--- config.mk ---
export PLATFORM = asap7
export DESIGN_NAME = i2s_rx
export DESIGN_NICKNAME = d
export VERILOG_FILES = /design/src/rtl/i2s_pkg.sv /design/src/rtl/i2s_clkgen.sv /design/src/rtl/i2s_rx.sv
export SDC_FILE = /design/constraint.sdc
export NUM_CORES = 1
export LEC_CHECK = 0
export BUFFER_PORTS_ARGS = -buffer_cell BUFx4_ASAP7_75t_R
export CAP_MARGIN = 25
export CORE_ASPECT_RATIO = 2
export CORE_UTILIZATION = 59
export CORNER = WC
export CTS_CLUSTER_SIZE = 40
export DETAILED_ROUTE_END_ITERATION = 8
export PLACE_DENSITY_LB_ADDON = 0.25
export SLEW_MARGIN = 20
export SYNTH_ARGS = -nofsm -noshare
export SYNTH_HDL_FRONTEND = slang
export SYNTH_SLANG_ARGS = --single-unit
--- constraint.sdc ---
# times in ps, capacitances in fF
create_clock -name clk -period 520 [get_ports clk]
set_clock_uncertainty 10 [all_clocks]
set_input_delay 130 -clock clk [delete_from_list [all_inputs] [get_ports clk]]
set_output_delay 130 -clock clk [all_outputs]
set_load 1 [all_outputs]
--- src/rtl/i2s_pkg.sv ---
// Shared I2S definitions for i2s_rx and i2s_tx: frame geometry, channel codes, slot-to-bit mapping.
// Latency and backpressure: not applicable (package).
package i2s_pkg;
    localparam int   DEF_SAMPLE_BITS = 16;
    localparam int   SLOTS_PER_FRAME = 2 * DEF_SAMPLE_BITS;
    localparam logic LR_LEFT         = 1'b0;
    localparam logic LR_RIGHT        = 1'b1;

    typedef struct packed {
        logic       chan;
        logic [7:0] bit_idx;
    } slot_map_t;

    // One-bit I2S delay: slot 0 still carries the previous frame's right LSB.
    function automatic slot_map_t slot_map(input int slot, input int slots = SLOTS_PER_FRAME);
        slot_map_t m;
        int half;
        half      = slots / 2;
        m.chan    = LR_RIGHT;
        m.bit_idx = 8'd0;
        if (slot >= 1 && slot <= half) begin
            m.chan    = LR_LEFT;
            m.bit_idx = 8'(half - slot);
        end else if (slot > half) begin
            m.bit_idx = 8'(slots - slot);
        end
        return m;
    endfunction
endpackage

--- src/rtl/i2s_clkgen.sv ---
// BCLK/LRCLK generator with rise/fall/capture strobes; strobes are combinational from the counters.
// No backpressure: counters free-run while enable is high and sit at zero otherwise.
module i2s_clkgen import i2s_pkg::*; #(
    parameter int BCLK_DIV    = 17,
    parameter int SAMPLE_BITS = DEF_SAMPLE_BITS,
    parameter int SLOT_W      = $clog2(2 * SAMPLE_BITS)
) (
    input  logic              clk,
    input  logic              rstn,
    input  logic              enable,
    output logic              BCLK,
    output logic              LRCLK,
    output logic [SLOT_W-1:0] slot,
    output logic              rise,
    output logic              fall,
    output logic              capture
);
    localparam int DIV_W = $clog2(BCLK_DIV);
    localparam int HALF  = BCLK_DIV / 2;
    localparam int SLOTS = 2 * SAMPLE_BITS;

    logic [DIV_W-1:0]  div_cnt;
    logic [DIV_W-1:0]  div_nxt;
    logic [SLOT_W-1:0] slot_nxt;
    logic              wrap;

    assign wrap = (div_cnt == DIV_W'(BCLK_DIV - 1));

    always_comb begin
        div_nxt  = wrap ? '0 : div_cnt + 1'b1;
        slot_nxt = slot;
        if (wrap) begin
            slot_nxt = (slot == SLOT_W'(SLOTS - 1)) ? '0 : slot + 1'b1;
        end
    end

    // BCLK/LRCLK are registered from the next-state values so they toggle glitch-free with the counters.
    always_ff @(posedge clk or negedge rstn) begin
        if (!rstn) begin
            div_cnt <= '0;
            slot    <= '0;
            BCLK    <= 1'b0;
            LRCLK   <= LR_LEFT;
        end else if (!enable) begin
            div_cnt <= '0;
            slot    <= '0;
            BCLK    <= 1'b0;
            LRCLK   <= LR_LEFT;
        end else begin
            div_cnt <= div_nxt;
            slot    <= slot_nxt;
            BCLK    <= (div_nxt >= DIV_W'(HALF));
            LRCLK   <= (slot_nxt >= SLOT_W'(SAMPLE_BITS)) ? LR_RIGHT : LR_LEFT;
        end
    end

    assign rise    = enable && (div_cnt == DIV_W'(HALF));
    assign fall    = enable && wrap;
    assign capture = enable && (div_cnt == DIV_W'(HALF + 2));
endmodule

--- src/rtl/i2s_rx.sv ---
// I2S master receiver: drives BCLK/LRCLK, deserialises DATA, one stereo pair + FIFO write per frame.
// Latency: outputs update 1 clk after the slot-0 capture; fifo_full drops the write and sets sticky overflow.
module i2s_rx import i2s_pkg::*; #(
    parameter int BCLK_DIV    = 17,
    parameter int SAMPLE_BITS = DEF_SAMPLE_BITS,
    parameter int OUT_BITS    = 8
) (
    input  logic                   clk,
    input  logic                   rstn,
    input  logic                   enable,
    input  logic                   DATA,
    output logic                   BCLK,
    output logic                   LRCLK,
    output logic [SAMPLE_BITS-1:0] sample_l,
    output logic [SAMPLE_BITS-1:0] sample_r,
    output logic                   sample_valid,
    output logic                   fifo_wr_en,
    output logic [OUT_BITS-1:0]    fifo_wr_data,
    input  logic                   fifo_full,
    output logic                   overflow,
    input  logic                   clear_ovf
);
    localparam int SLOT_W = $clog2(2 * SAMPLE_BITS);

    logic [SLOT_W-1:0]      slot;
    logic                   rise;
    logic                   fall;
    logic                   capture;
    logic [1:0]             data_sync;
    logic [SAMPLE_BITS-1:0] shreg;
    logic [SAMPLE_BITS-1:0] held_l;
    logic [SAMPLE_BITS-1:0] word;
    logic [1:0]             warm;
    logic                   done_l;
    logic                   done_r;
    logic                   unused_rise;
    slot_map_t              map;

    i2s_clkgen #(
        .BCLK_DIV   (BCLK_DIV),
        .SAMPLE_BITS(SAMPLE_BITS),
        .SLOT_W     (SLOT_W)
    ) u_clkgen (
        .clk    (clk),
        .rstn   (rstn),
        .enable (enable),
        .BCLK   (BCLK),
        .LRCLK  (LRCLK),
        .slot   (slot),
        .rise   (rise),
        .fall   (fall),
        .capture(capture)
    );

    // The receive path samples two clk after rise instead, to cover the synchroniser delay.
    assign unused_rise = rise;

    assign map    = slot_map(int'(slot), 2 * SAMPLE_BITS);
    assign word   = {shreg[SAMPLE_BITS-2:0], data_sync[1]};
    assign done_l = capture && (map.chan == LR_LEFT)  && (map.bit_idx == 8'd0);
    assign done_r = capture && (map.chan == LR_RIGHT) && (map.bit_idx == 8'd0);

    always_ff @(posedge clk or negedge rstn) begin
        if (!rstn) begin
            data_sync    <= '0;
            shreg        <= '0;
            held_l       <= '0;
            warm         <= '0;
            sample_l     <= '0;
            sample_r     <= '0;
            sample_valid <= 1'b0;
            fifo_wr_en   <= 1'b0;
            fifo_wr_data <= '0;
            overflow     <= 1'b0;
        end else begin
            data_sync    <= {data_sync[0], DATA};
            sample_valid <= 1'b0;
            fifo_wr_en   <= 1'b0;
            if (clear_ovf) begin
                overflow <= 1'b0;
            end
            if (!enable) begin
                shreg <= '0;
                warm  <= '0;
            end else begin
                // Outputs start only after two whole frames of LRCLK, so the ADC has locked to word select.
                if (fall && (slot == SLOT_W'(2 * SAMPLE_BITS - 1)) && (warm != 2'd2)) begin
                    warm <= warm + 2'd1;
                end
                if (capture) begin
                    shreg <= word;
                end
                if (done_l) begin
                    held_l <= word;
                end
                if (done_r && (warm == 2'd2)) begin
                    sample_l     <= held_l;
                    sample_r     <= word;
                    sample_valid <= 1'b1;
                    if (fifo_full) begin
                        overflow <= 1'b1;
                    end else begin
                        fifo_wr_en   <= 1'b1;
                        fifo_wr_data <= held_l[SAMPLE_BITS-1 -: OUT_BITS];
                    end
                end
            end
        end
    end
endmodule

## After elaboration in Yosys (flattened, before gate mapping)

Index checks and enable logic that the tools add are counted.

| storage, ports and cells | value |
|---|---|
| memory bits (writable) | 0 |
| input bits | 6 |
| word-level logic and storage cells | 70 |
| memory bits (read-only) | 0 |
| register bits after elaboration | 90 |
| memories kept | 0 |
| bits in latches | 0 |
| output and inout port bits | 45 |

| cells by class | value |
|---|---|
| magnitude comparators | 5 |
| multipliers | 0 |
| shift-type cells | 0 |
| add/sub/neg operators | 5 |
| eq/ne operators | 7 |
| mux-type cells | 24 |
| div/mod/pow operators | 0 |
| bitwise operators | 1 |
| reduce and logical (&&, ||, !) cells | 14 |

Operator list:

| cell | number |
|---|---|
| 2-to-1 mux 15 bit | 2 |
| 2-to-1 mux 5 bit | 5 |
| 2-to-1 mux 8 bit | 2 |
| 2-to-1 mux 1 bit | 13 |
| adder 5 x 1 -> 5 bit, second input constant | 2 |
| equality test 5 bit, second input constant | 2 |
| logical AND 1 bit | 10 |
| zero test 8 bit | 1 |
| subtractor 6 x 5 -> 7 bit, first input constant | 1 |
| subtractor 5 x 5 -> 6 bit, first input constant | 1 |
| equality test 5 x 4 -> 1 bit, second input constant | 1 |
| >= comparator 5 x 1 -> 1 bit, second input constant | 1 |
| >= comparator 5 x 4 -> 1 bit, second input constant | 1 |
| >= comparator 5 bit, second input constant | 1 |
| > comparator 5 bit, second input constant | 1 |
| <= comparator 5 bit, second input constant | 1 |
| 2-to-1 mux 2 bit | 2 |
| inequality test 2 x 1 -> 1 bit, second input constant | 2 |
| AND reduction 2 bit | 2 |
| AND reduction 3 bit | 1 |
| adder 2 x 1 -> 2 bit, second input constant | 1 |
| equality test 2 bit, second input constant | 1 |
| inequality test 2 bit, second input constant | 1 |
| NOT 1 bit | 1 |

## Depth between registers and ports, before layout

Gate-level depths: netlist (run 1).

| logic depth | value |
|---|---|
| depth in word-level cells | 8 |
| depth in mapped cells | 7 |
| gate-level depth less buffers | 4 |

## By module

From an unflattened synthesis (run 1), not the netlist that was laid out.

| second synthesis, totals | value |
|---|---|
| cells, all modules | 395 |
| area, all modules | 59.763 µm² |

Modules (own cells, without submodules):

| module | cells each | area each (µm²) | times used | seq. area each (µm²) |
|---|---|---|---|---|
| i2s_rx | 333 | 50.943 | 1 | 29.568 |
| i2s_clkgen | 62 | 8.821 | 1 | 4.170 |

## Least setup slack after synthesis (run 1)

No wires, ideal clock.

| timing path | value |
|---|---|
| path kind | input to register |
| start point | in enable |
| end point | reg held_l[10] |
| stages on the path | 6 |
| setup time | 37.4 ps |
| data arrival time | 358.7 ps |
| buffers on the path | 2 |
| slack | 113.8 ps |
| data required time | 472.6 ps |
| path through | AND4x2 NAND2x2 OR3x1 BUFx3 BUFx6f AOI21x1 |

| between the ends | value |
|---|---|
| cells in the longest elaborated chain, start to end | 4 |

Ends and longest elaborated chain:

| element | line | RTL |
|---|---|---|
| start: declaration | i2s_rx.sv:10 | `input logic enable,` |
| logical AND 1 bit | i2s_clkgen.sv:59 | `assign capture = enable && (div_cnt == DIV_W'(HALF + 2));` |
| logical AND 1 bit (2 in a row) | i2s_rx.sv:60 | `assign done_l = capture && (map.chan == LR_LEFT) && (map.bit_idx == 8'd0);` |
| AND reduction 2 bit (no line) * | -- |  |
| end signal: assignment | i2s_rx.sv:94 | `held_l <= word;` |
| end: declaration | i2s_rx.sv:31 | `logic [SAMPLE_BITS-1:0] held_l;` |

Every way passes the cells marked *; elsewhere a longest branch is shown, timed or not.
A chain may end at the register's enable or synchronous reset.

## Worst setup path in the final report (run 1)

| timing path | value |
|---|---|
| start point | reg u_clkgen.LRCLK |
| end point | out LRCLK |

RTL lines:

| element | line | RTL |
|---|---|---|
| start: declaration | i2s_clkgen.sv:12 | `output logic LRCLK,` |
| start signal: assignment | i2s_clkgen.sv:53 | `LRCLK <= (slot_nxt >= SLOT_W'(SAMPLE_BITS)) ? LR_RIGHT : LR_LEFT;` |
| end: declaration | i2s_rx.sv:13 | `output logic LRCLK,` |

No word-level cell between the ends.

==> key figures, run 1 <==
Status
  – Outcome: completed

Critical path
  – Arr. time, crit path: 336 ps
  – Worst-path fanout max: 7
  – Critical path endpoint category: output port
  – Worst path slowest cell: DFFASRHQNx1
  – Worst R2R Path Depth: 5
  – Worst Setup EP: LRCLK
  – CP max stage delay: 138 ps
  – Reg-to-reg startpoint: u_clkgen.slot[1]
  – Crit-path cells: INVx1, BUFx4
  – CP Buf/Inv Count: 2
  – Worst path top cell family by delay: flip-flops
  – Critical Path RT: 380 ps
  – FF-to-FF setup slack: 55 ps
  – RR Endpoint: sample_r[13]
  – Stages on worst setup path: 2
  – Setup CP Type: reg2out
  – Startpoint Class: flip-flop
  – Crit. Startpoint: u_clkgen.LRCLK

Detailed routing
  – Via density: 5.84
  – Remaining antenna violation count after routing: 0
  – Avg WL per Cell: 1.46 um
  – Remaining DRCs: 0
  – Detailed-route wire length: 911 um
  – DR iter-0 viols: 49
  – Total number of vias: 3643
  – First-pass DRT Iterations: 4

Global routing
  – Vias in the first global route: 3453
  – Gr usage total: 8.29%
  – Overflow after GRT: 0
  – Largest net degree at the start of global routing: 49
  – First-pass GRT wire length: 1560 um

Timing
  – Unrepaired setup endpoints after global routing: no
  – Worst Max-Slew Pin Slew: 182 ps
  – Final-report max-slew violation count: 0
  – Fin crit period: 476 ps
  – Final hold violations: 0
  – Post-route setup TNS: 0 ps
  – Rel. slew slack: 43.2%
  – Period Utilization, post-route: 91.5%
  – WHS: 35.4 ps
  – Final setup fails: 0
  – Fmax: 2.10 GHz

CTS
  – CTS Hold Bufs: 0
  – Clock Path Buffers: 2
  – Clock latency on the worst-skew pair: 92 ps
  – Post-CTS Repair Setup Buffers: 0
  – Root buffer selected by CTS: BUFx4
  – H-tree levels: 3
  – CTS tree: built
  – Reg clk slew, reported paths: 37 ps
  – CTS buffer count: 9
  – CTS sink count: 89
  – Cts repair resizes: 0

Layout
  – Fin area: 71.5 um^2
  – Final Util: 72.6%
  – Final nets: 521
  – Area growth syn-to-layout: 21.4%
  – Proportion of layout cells with a drive suffix above 1: 25.2%
  – Antenna cell count: 0
  – Layout fillers: 524

Floorplanning
  – FP Rows: 52
  – Die width: 9.07 um
  – I/O pin cnt: 51
  – Die height: 16.1 um
  – Core ar.: 98.6 um^2
  – Full die area: 146 um^2
  – Initial Util: 59.8%

Placed design
  – IO buf count: 50
  – Cell Area, Placed: 69.7 um^2
  – GPL Wtd Cong: 0.517
  – DPL Wire Length: 675 um

Yosys
  – Post-Syn Area: 58.9 um^2
  – Post-synthesis register bit count: 89
  – Netlist cell types: 28
  – Post-Synthesis Cells: 376
  – Syn Area/Cell: 0.157 um^2
  – Yosys warns: 1
  – Register area share after synthesis: 57.3%

Power
  – VDD IR-drop max: 1.15 mV
  – Total power draw: 0.219 mW
  – Power Density: 3060 nW/um^2
  – Static leakage: 801 nW

Min path
  – Hold/Removal Path Class: in2reg

Run
  – Max-Cap Viols: 0
[Yosys cell counts]
cell type	count	area, um^2
XNOR2x1	1	0.175
AND2x2	22	1.92
BUFx12f	1	0.262
NAND3x1	1	0.160
NOR2x1	1	0.0875
OR3x1	7	0.612
DFFASRHQNx1	89	33.7
NAND2x1	4	0.350
AOI21x1	40	4.67
BUFx3	8	0.700
NOR3x1	1	0.160
OAI22x1	1	0.146
OAI21x1	3	0.350
BUFx6f	4	0.583
XOR2x2	4	0.642
TIEHIx1	1	0.0437
INVx1	69	3.02
OR2x2	3	0.262
AND5x2	2	0.583
AND3x1	46	4.02
NAND2x2	2	0.292
BUFx4f	1	0.117
AND4x1	2	0.204
BUFx2	8	0.583
AND4x2	2	0.233
OR5x1	3	0.350
AO21x1	32	2.80
OA21x2	18	1.84
[state kept, by name (all words and copies together) (netlist names), 2 cells and up]
name              cells
u_clkgen.div_cnt      5
warm                  2
sample_r             16
held_l               16
u_clkgen.slot         4
shreg                15
sample_l             16
data_sync             2
fifo_wr_data          8
[placed cells by master (no fill, tap or decap)]
cell type,synthesis,layout
OAI22x1,1,1
BUFx3,8,2
INVx3,0,1
AOI21x1,40,40
NAND2x2,2,2
AO21x1,32,32
NOR2x1,1,1
AND5x2,2,2
BUFx8,0,1
AND4x2,2,2
BUFx6f,4,2
XNOR2x1,1,1
TIEHIx1,1,89
DFFASRHQNx1,89,89
NAND3x1,1,1
NOR3x1,1,1
OAI21x1,3,3
AND4x1,2,2
BUFx5,0,1
BUFx4,0,59
AND2x2,22,22
OR5x1,3,3
OA21x2,18,18
BUFx2,8,10
INVx1,69,69
AND3x1,46,46
XOR2x2,4,4
OR2x2,3,3
BUFx10,0,2
NAND2x1,4,4
OR3x1,7,7
[worst min path at each step]
stage,start,end,slack (ps),cells past startpoint
2_1_floorplan,data_sync[0],data_sync[1],57,1
3_3_place_gp,data_sync[0],data_sync[1],58,1
3_5_place_dp,data_sync[0],data_sync[1],62,1
4_1_cts,DATA,data_sync[0],34,1
5_1_grt,DATA,data_sync[0],28,1
6_report,DATA,data_sync[0],35,1
[metrics by stage]
stage,setup WS (ps),cells
2_1_floorplan,114,464
3_5_place_dp,34.4,608
5_1_grt,29.8,624
3_3_place_gp,38.1,608
6_report,44.3,624
4_1_cts,42.5,624
[final cells by class]
class	instances	area [um^2]	share of cell area, %
clock buffers	15	1.72	2.41
clock inverters	1	0.0729	0.102
inverters	69	3.02	4.22
multi-input cells	195	19.9	27.8
flip-flops and latches	89	33.7	47.2
well taps	104	3.03	4.24
tie cells	89	3.89	5.44
repair buffers	62	6.20	8.66
[routing by layer]
| metal | GRT usage (%) | vias to the layer above | wire [um] |
|---|---|---|---|
| M7 | 0 | - | 0 |
| M6 | 0 | 0 | 0 |
| M5 | 2.76 | 0 | 23 |
| M4 | 2.83 | 28 | 100 |
| M3 | 16.3 | 203 | 459 |
| M2 | 19.2 | 2011 | 328 |
| M1 | - | 1401 | - |
[power by group]
group	switching (mW)	total, mW	leakage (nW)	internal, mW
Sequential	0.000798	0.111	214	0.110
Clock	0.0485	0.0955	30.5	0.0470
Combinational	0.00903	0.0121	556	0.00252
[worst register-to-register path, stage delays in order, from the launching register on]
cell and delay [ps]:
DFFASRHQNx1 114, AND4x2 76, AND5x2 79, BUFx3 77
AO21x1 49, OA21x2 33
[cells by family (layout without fill, tap and decap cells)]
family	after synthesis	after routing	synth area share (%)
and+or+nand+nor	96	96	15.7
buffers and inverters	91	147	8.94
other	1	89	0.0743
xor gates and xnor gates	5	5	1.39
AOI/OAI and AO/OA	94	94	16.6
DFF	89	89	57.3
Power figures use the tool's default switching activity.
==> inputs of run 2 (changes only) <==
==> constraint.sdc (replaced) <==
# times in ps, capacitances in fF
create_clock -name clk -period 520 [get_ports clk]
set_clock_uncertainty 10 [all_clocks]
set_input_delay 156 -clock clk [delete_from_list [all_inputs] [get_ports clk]]
set_output_delay 156 -clock clk [all_outputs]
set_load 1 [all_outputs]
==> run 2 against run 1 <==
  * Flip-flop and latch count is the same
  * Register-to-register slack worse by 3 ps
  * Non-clock buffer count unchanged
  * Clock power rose by 2%
  * Critical path type unchanged
  * Largest cell class unchanged
==> key figures, run 2 (synthesized netlist as in run 1, its figures left out) <==
Global routing
  – Largest net degree at the start of global routing: 49 (unchanged)
  – Overflow after GRT: 0 (unchanged)
  – Gr usage total: 8.12% (was 8.29%)
  – First-pass GRT wire length: 1520 um (was 1560 um)
  – Vias in the first global route: 3397 (was 3453)

Layout
  – Layout fillers: 530 (was 524)
  – Top Registers: held_l: 16 flops, sample_l: 16 flops, sample_r: 16 flops (unchanged)
  – Proportion of layout cells with a drive suffix above 1: 25.0% (was 25.2%)
  – Final nets: 521 (unchanged)
  – Antenna cell count: 0 (unchanged)
  – Area growth syn-to-layout: 21.7% (was 21.4%)
  – Final cell count without fillers: 623 (was 624)
  – Most frequent cells in the layout: DFFASRHQNx1, TIEHIx1, INVx1 (unchanged)

CTS
  – H-tree levels: 3 (unchanged)
  – Clock latency on the worst-skew pair: 93 ps (was 92 ps)
  – Post-CTS Repair Setup Buffers: 0 (unchanged)
  – CTS Hold Bufs: 0 (unchanged)
  – CTS tree: built (unchanged)
  – Cts repair resizes: 0 (unchanged)
  – Clock Path Buffers: 2 (unchanged)
  – Root buffer selected by CTS: BUFx4 (unchanged)
  – CTS buffer count: 9 (unchanged)
  – Reg clk slew, reported paths: 39 ps (was 37 ps)
  – CTS sink count: 89 (unchanged)

Placed design
  – GPL Wtd Cong: 0.513 (was 0.517)
  – IO buf count: 50 (unchanged)
  – DPL Wire Length: 667 um (was 675 um)
  – DP Cell Count: 608 (unchanged)

Timing
  – Worst Max-Slew Pin Slew: 149 ps (was 182 ps)
  – Fin crit period: 500 ps (was 476 ps)
  – Fmax: 2.00 GHz (was 2.10 GHz)
  – Final setup fails: 0 (unchanged)
  – Unrepaired setup endpoints after global routing: no (unchanged)
  – Final-report max-slew violation count: 0 (unchanged)
  – Final hold violations: 0 (unchanged)
  – Period Utilization, post-route: 96.1% (was 91.5%)
  – Post-route setup TNS: 0 ps (unchanged)
  – Rel. slew slack: 53.4% (was 43.2%)

Status
  – Outcome: completed (unchanged)

Detailed routing
  – Detailed-route wire length: 909 um (was 911 um)
  – First-pass DRT Iterations: 3 (was 4)
  – DR iter-0 viols: 68 (was 49)
  – Via density: 5.87 (was 5.84)
  – Remaining antenna violation count after routing: 0 (unchanged)
  – Remaining DRCs: 0 (unchanged)
  – Total number of vias: 3660 (was 3643)
  – Avg WL per Cell: 1.46 um (about the same)

Floorplanning
  – Die width: 9.07 um (unchanged)
  – Core ar.: 98.6 um^2 (unchanged)
  – FP Rows: 52 (unchanged)
  – Full die area: 146 um^2 (unchanged)
  – Die height: 16.1 um (unchanged)
  – I/O pin cnt: 51 (unchanged)
  – Initial Util: 59.8% (unchanged)

Critical path
  – Critical path endpoint category: output port (unchanged)
  – Setup CP Type: reg2out (unchanged)
  – Startpoint Class: flip-flop (unchanged)
  – Worst-path fanout max: 7 (unchanged)
  – Critical Path RT: 354 ps (was 380 ps)
  – Arr. time, crit path: 334 ps (was 336 ps)

Min path
  – Hold/Removal Path Class: in2reg (unchanged)

Power
  – VDD IR-drop max: 1.51 mV (was 1.15 mV)
  – Power Density: 3070 nW/um^2 (was 3060 nW/um^2)
  – Static leakage: 809 nW (was 801 nW)

Run
  – Max-Cap Viols: 0 (unchanged)
==> run 2: cell types whose count changed in the layout (fill, tap and decap cells not counted) <==
cell,before,now
BUFx6f,2,4
BUFx2,10,7
BUFx8,1,2
BUFx5,1,0
==> run 2: final cells by class <==
| class | instances | area, um^2 | share of cell area [%] |
|---|---|---|---|
| clock buffers | 14 | 1.75 | 2.44 |
| clock inverters | 1 | 0.0729 | 0.102 |
| inverters | 69 | 3.02 | 4.21 |
| multi-input cells | 195 | 19.9 | 27.7 |
| flip-flops and latches | 89 | 33.7 | 47.1 |
| well taps | 104 | 3.03 | 4.23 |
| tie cells | 89 | 3.89 | 5.43 |
| repair buffers | 62 | 6.30 | 8.79 |
==> run 2: through the flow <==
step | power, mW | utilization [%] | setup WS [ps] | instance area (um^2) | hold slack (ps)
floorplan | 0.122 | - | 87.8 | 62.8 | 57.2
global placement | 0.126 | 70.9 | 36.9 | 69.8 | 58.0
detailed placement | 0.126 | 70.9 | 31.8 | 69.8 | 64.6
CTS | 0.221 | 72.7 | 14.4 | 71.7 | 57.4
global route | 0.226 | 72.7 | 4.10 | 71.7 | 52.9
finish | 0.220 | 72.7 | 20.2 | 71.7 | 60.0
==> run 2: worst max-delay path: stages (launching register included) <==
cell,delay [ps]
DFFASRHQNx1,136
INVx1,53
BUFx4,51
==> run 2: worst paths after layout <==
check                            startpoint               end  slack (ps)  cells after the start
max in group asynchronous              rstn       sample_l[6]         285                      2
max                          u_clkgen.LRCLK             LRCLK          20                      2
min                                    DATA      data_sync[0]          60                      1
max reg2reg                u_clkgen.slot[1]       sample_r[8]          52                      5
min reg2reg                    data_sync[0]      data_sync[1]          62                      1
min in group asynchronous              rstn  u_clkgen.slot[2]          75                      1
==> run 2: power breakdown <==
group	internal [mW]	total, mW	switching [mW]	leakage, nW
sequential	0.110	0.111	0.00100	214
combinational	0.00243	0.0118	0.00884	563
clock	0.0491	0.0973	0.0482	31.9
==> run 2: routing by layer <==
layer	global-route usage [%]	up-vias	wire [um]
M7	0	-	0
M1	-	1398	-
M2	17.9	2043	321
M3	16.4	195	471
M6	0	0	0
M5	2.99	0	25
M4	2.80	24	91
==> inputs of run 3 (changes only) <==
- CORE_UTILIZATION: 59 -> 57
==> run 3 against run 2 <==
  * Register-to-register slack better by 9.8 ps
  * Hold slack worse by 0.96 ps
  * Setup slack better by 2.1 ps
  * Global-route usage rose by 0.31 points
  * Combinational power hardly changed
  * Sequential power about the same
  * Highest routed layer unchanged
==> key figures, run 3 (synthesized netlist as in run 1, its figures left out) <==
Timing
  – Fin crit period: 498 ps (was 500 ps)
  – Period Utilization, post-route: 95.7% (was 96.1%)
  – Rel. slew slack: 48.9% (was 53.4%)
  – Post-route setup TNS: 0 ps (unchanged)
  – Worst Max-Slew Pin Slew: 163 ps (was 149 ps)
  – Unrepaired setup endpoints after global routing: no (unchanged)
  – Final setup fails: 0 (unchanged)
  – Final-report max-slew violation count: 0 (unchanged)
  – Final hold violations: 0 (unchanged)
  – Fmax: 2.01 GHz (was 2.00 GHz)

CTS
  – Clock latency on the worst-skew pair: 93 ps (about the same)
  – Root buffer selected by CTS: BUFx4 (unchanged)
  – Clock Path Buffers: 2 (unchanged)
  – CTS sink count: 89 (unchanged)
  – Cts repair resizes: 0 (unchanged)
  – CTS buffer count: 9 (unchanged)
  – H-tree levels: 3 (unchanged)
  – Reg clk slew, reported paths: 38 ps (was 39 ps)
  – Post-CTS Repair Setup Buffers: 0 (unchanged)
  – CTS Hold Bufs: 0 (unchanged)
  – CTS tree: built (unchanged)

Global routing
  – Largest net degree at the start of global routing: 44 (was 49)
  – First-pass GRT wire length: 1620 um (was 1520 um)
  – Gr usage total: 8.43% (was 8.12%)
  – Vias in the first global route: 3485 (was 3397)
  – Overflow after GRT: 0 (unchanged)

Layout
  – Area growth syn-to-layout: 21.3% (was 21.7%)
  – Final nets: 522 (was 521)
  – Top Registers: held_l: 16 flops, sample_l: 16 flops, sample_r: 16 flops (unchanged)
  – Antenna cell count: 0 (unchanged)
  – Layout fillers: 530 (unchanged)
  – Proportion of layout cells with a drive suffix above 1: 25.2% (was 25.0%)
  – Most frequent cells in the layout: DFFASRHQNx1, TIEHIx1, INVx1 (unchanged)

Detailed routing
  – DR iter-0 viols: 72 (was 68)
  – First-pass DRT Iterations: 3 (unchanged)
  – Total number of vias: 3627 (was 3660)
  – M3 wire length: 539 um (was 471 um)
  – Via density: 5.81 (was 5.87)
  – Remaining DRCs: 0 (unchanged)
  – WL M2: 305 um (was 321 um)
  – Remaining antenna violation count after routing: 0 (unchanged)
  – DR WL M4: 84 um (was 91 um)
  – Detailed-route wire length: 960 um (was 909 um)
  – Avg WL per Cell: 1.54 um (was 1.46 um)

Floorplanning
  – Die height: 16.4 um (was 16.1 um)
  – Full die area: 150 um^2 (was 146 um^2)
  – I/O pin cnt: 51 (unchanged)
  – Core ar.: 100 um^2 (was 98.6 um^2)
  – FP Rows: 52 (unchanged)
  – Initial Util: 58.9% (was 59.8%)
  – Die width: 9.19 um (was 9.07 um)

Power
  – Total power draw: 0.212 mW (was 0.220 mW)
  – Power Density: 2960 nW/um^2 (was 3070 nW/um^2)
  – Static leakage: 804 nW (was 809 nW)
  – VDD IR-drop max: 1.31 mV (was 1.51 mV)

Critical path
  – Arr. time, crit path: 332 ps (was 334 ps)
  – Reg-to-reg startpoint: u_clkgen.slot[1] (unchanged)
  – Critical path endpoint category: output port (unchanged)
  – Startpoint Class: flip-flop (unchanged)
  – Setup CP Type: reg2out (unchanged)
  – Worst R2R Path Depth: 5 (unchanged)
  – RR Endpoint: sample_r[9] (was sample_r[8])
  – Worst-path fanout max: 7 (unchanged)
  – FF-to-FF setup slack: 62 ps (was 52 ps)
  – Critical Path RT: 354 ps (about the same)

Placed design
  – IO buf count: 50 (unchanged)
  – GPL Wtd Cong: 0.561 (was 0.513)
  – DPL Wire Length: 743 um (was 667 um)

Min path
  – Cells on Worst Hold Path: 1 (unchanged)
  – Hold_sp: data_sync[0] (was DATA)
  – Hold/Removal Path Class: reg2reg (was in2reg)
  – End of the worst hold path: data_sync[1] (was data_sync[0])

Status
  – Outcome: completed (unchanged)

Run
  – Max-Cap Viols: 0 (unchanged)
-- run 3: worst max-delay path: stages (launching register included) --
cell,delay [ps]
DFFASRHQNx1,135
INVx1,52
BUFx4,51
-- run 3: cell type report --
class | instances | area (um^2) | area share [%]
Tie cell | 89 | 3.89 | 5.45
Sequential cell | 89 | 33.7 | 47.2
Clock inverter | 2 | 0.146 | 0.204
Inverter | 69 | 3.02 | 4.22
Timing Repair Buffer | 63 | 6.33 | 8.86
Multi-Input combinational cell | 195 | 19.9 | 27.8
Tap cell | 104 | 3.03 | 4.24
Clock buffer | 13 | 1.44 | 2.02
-- run 3: worst max-delay path by stage --
stage	startpoint	to	slack [ps]
after global placement	enable	sample_r[3]	41
after floorplan	enable	held_l[10]	88
after detailed placement	enable	sample_r[14]	34
final	u_clkgen.LRCLK	LRCLK	22
after CTS	u_clkgen.LRCLK	LRCLK	22
after global routing	u_clkgen.LRCLK	LRCLK	11
-- run 3: report_power, final --
| part | switching (mW) | internal, mW |
|---|---|---|
| clock network | 0.0486 | 0.0399 |
| registers | 0.00104 | 0.110 |
| logic | 0.00897 | 0.00247 |
| total | 0.0586 | 0.152 |
-- run 3: metal layers --
metal / vias to the layer above / GRT usage [%] / share of wire (%)
M5: 0 / 3.02 / 3.1
M3: 189 / 19.1 / 56
M1: 1401 / - / -
M4: 33 / 2.70 / 8.8
M6: 0 / 0 / 0
M7: - / 0 / 0
M2: 2004 / 16.3 / 32
-- run 3: through the flow --
| step | cells | hold WS [ps] | instance area [um^2] | util (%) | setup slack [ps] |
|---|---|---|---|---|---|
| after detailed placement | 609 | 59.8 | 69.9 | 69.8 | 34.1 |
| after CTS | 624 | 56.3 | 71.5 | 71.4 | 21.6 |
| after global placement | 609 | 59.5 | 69.9 | 69.8 | 40.9 |
| final | 624 | 59.1 | 71.5 | 71.4 | 22.3 |
| after floorplan | 464 | 57.2 | 62.8 | - | 87.8 |
| after global routing | 624 | 50.9 | 71.5 | 71.4 | 10.5 |
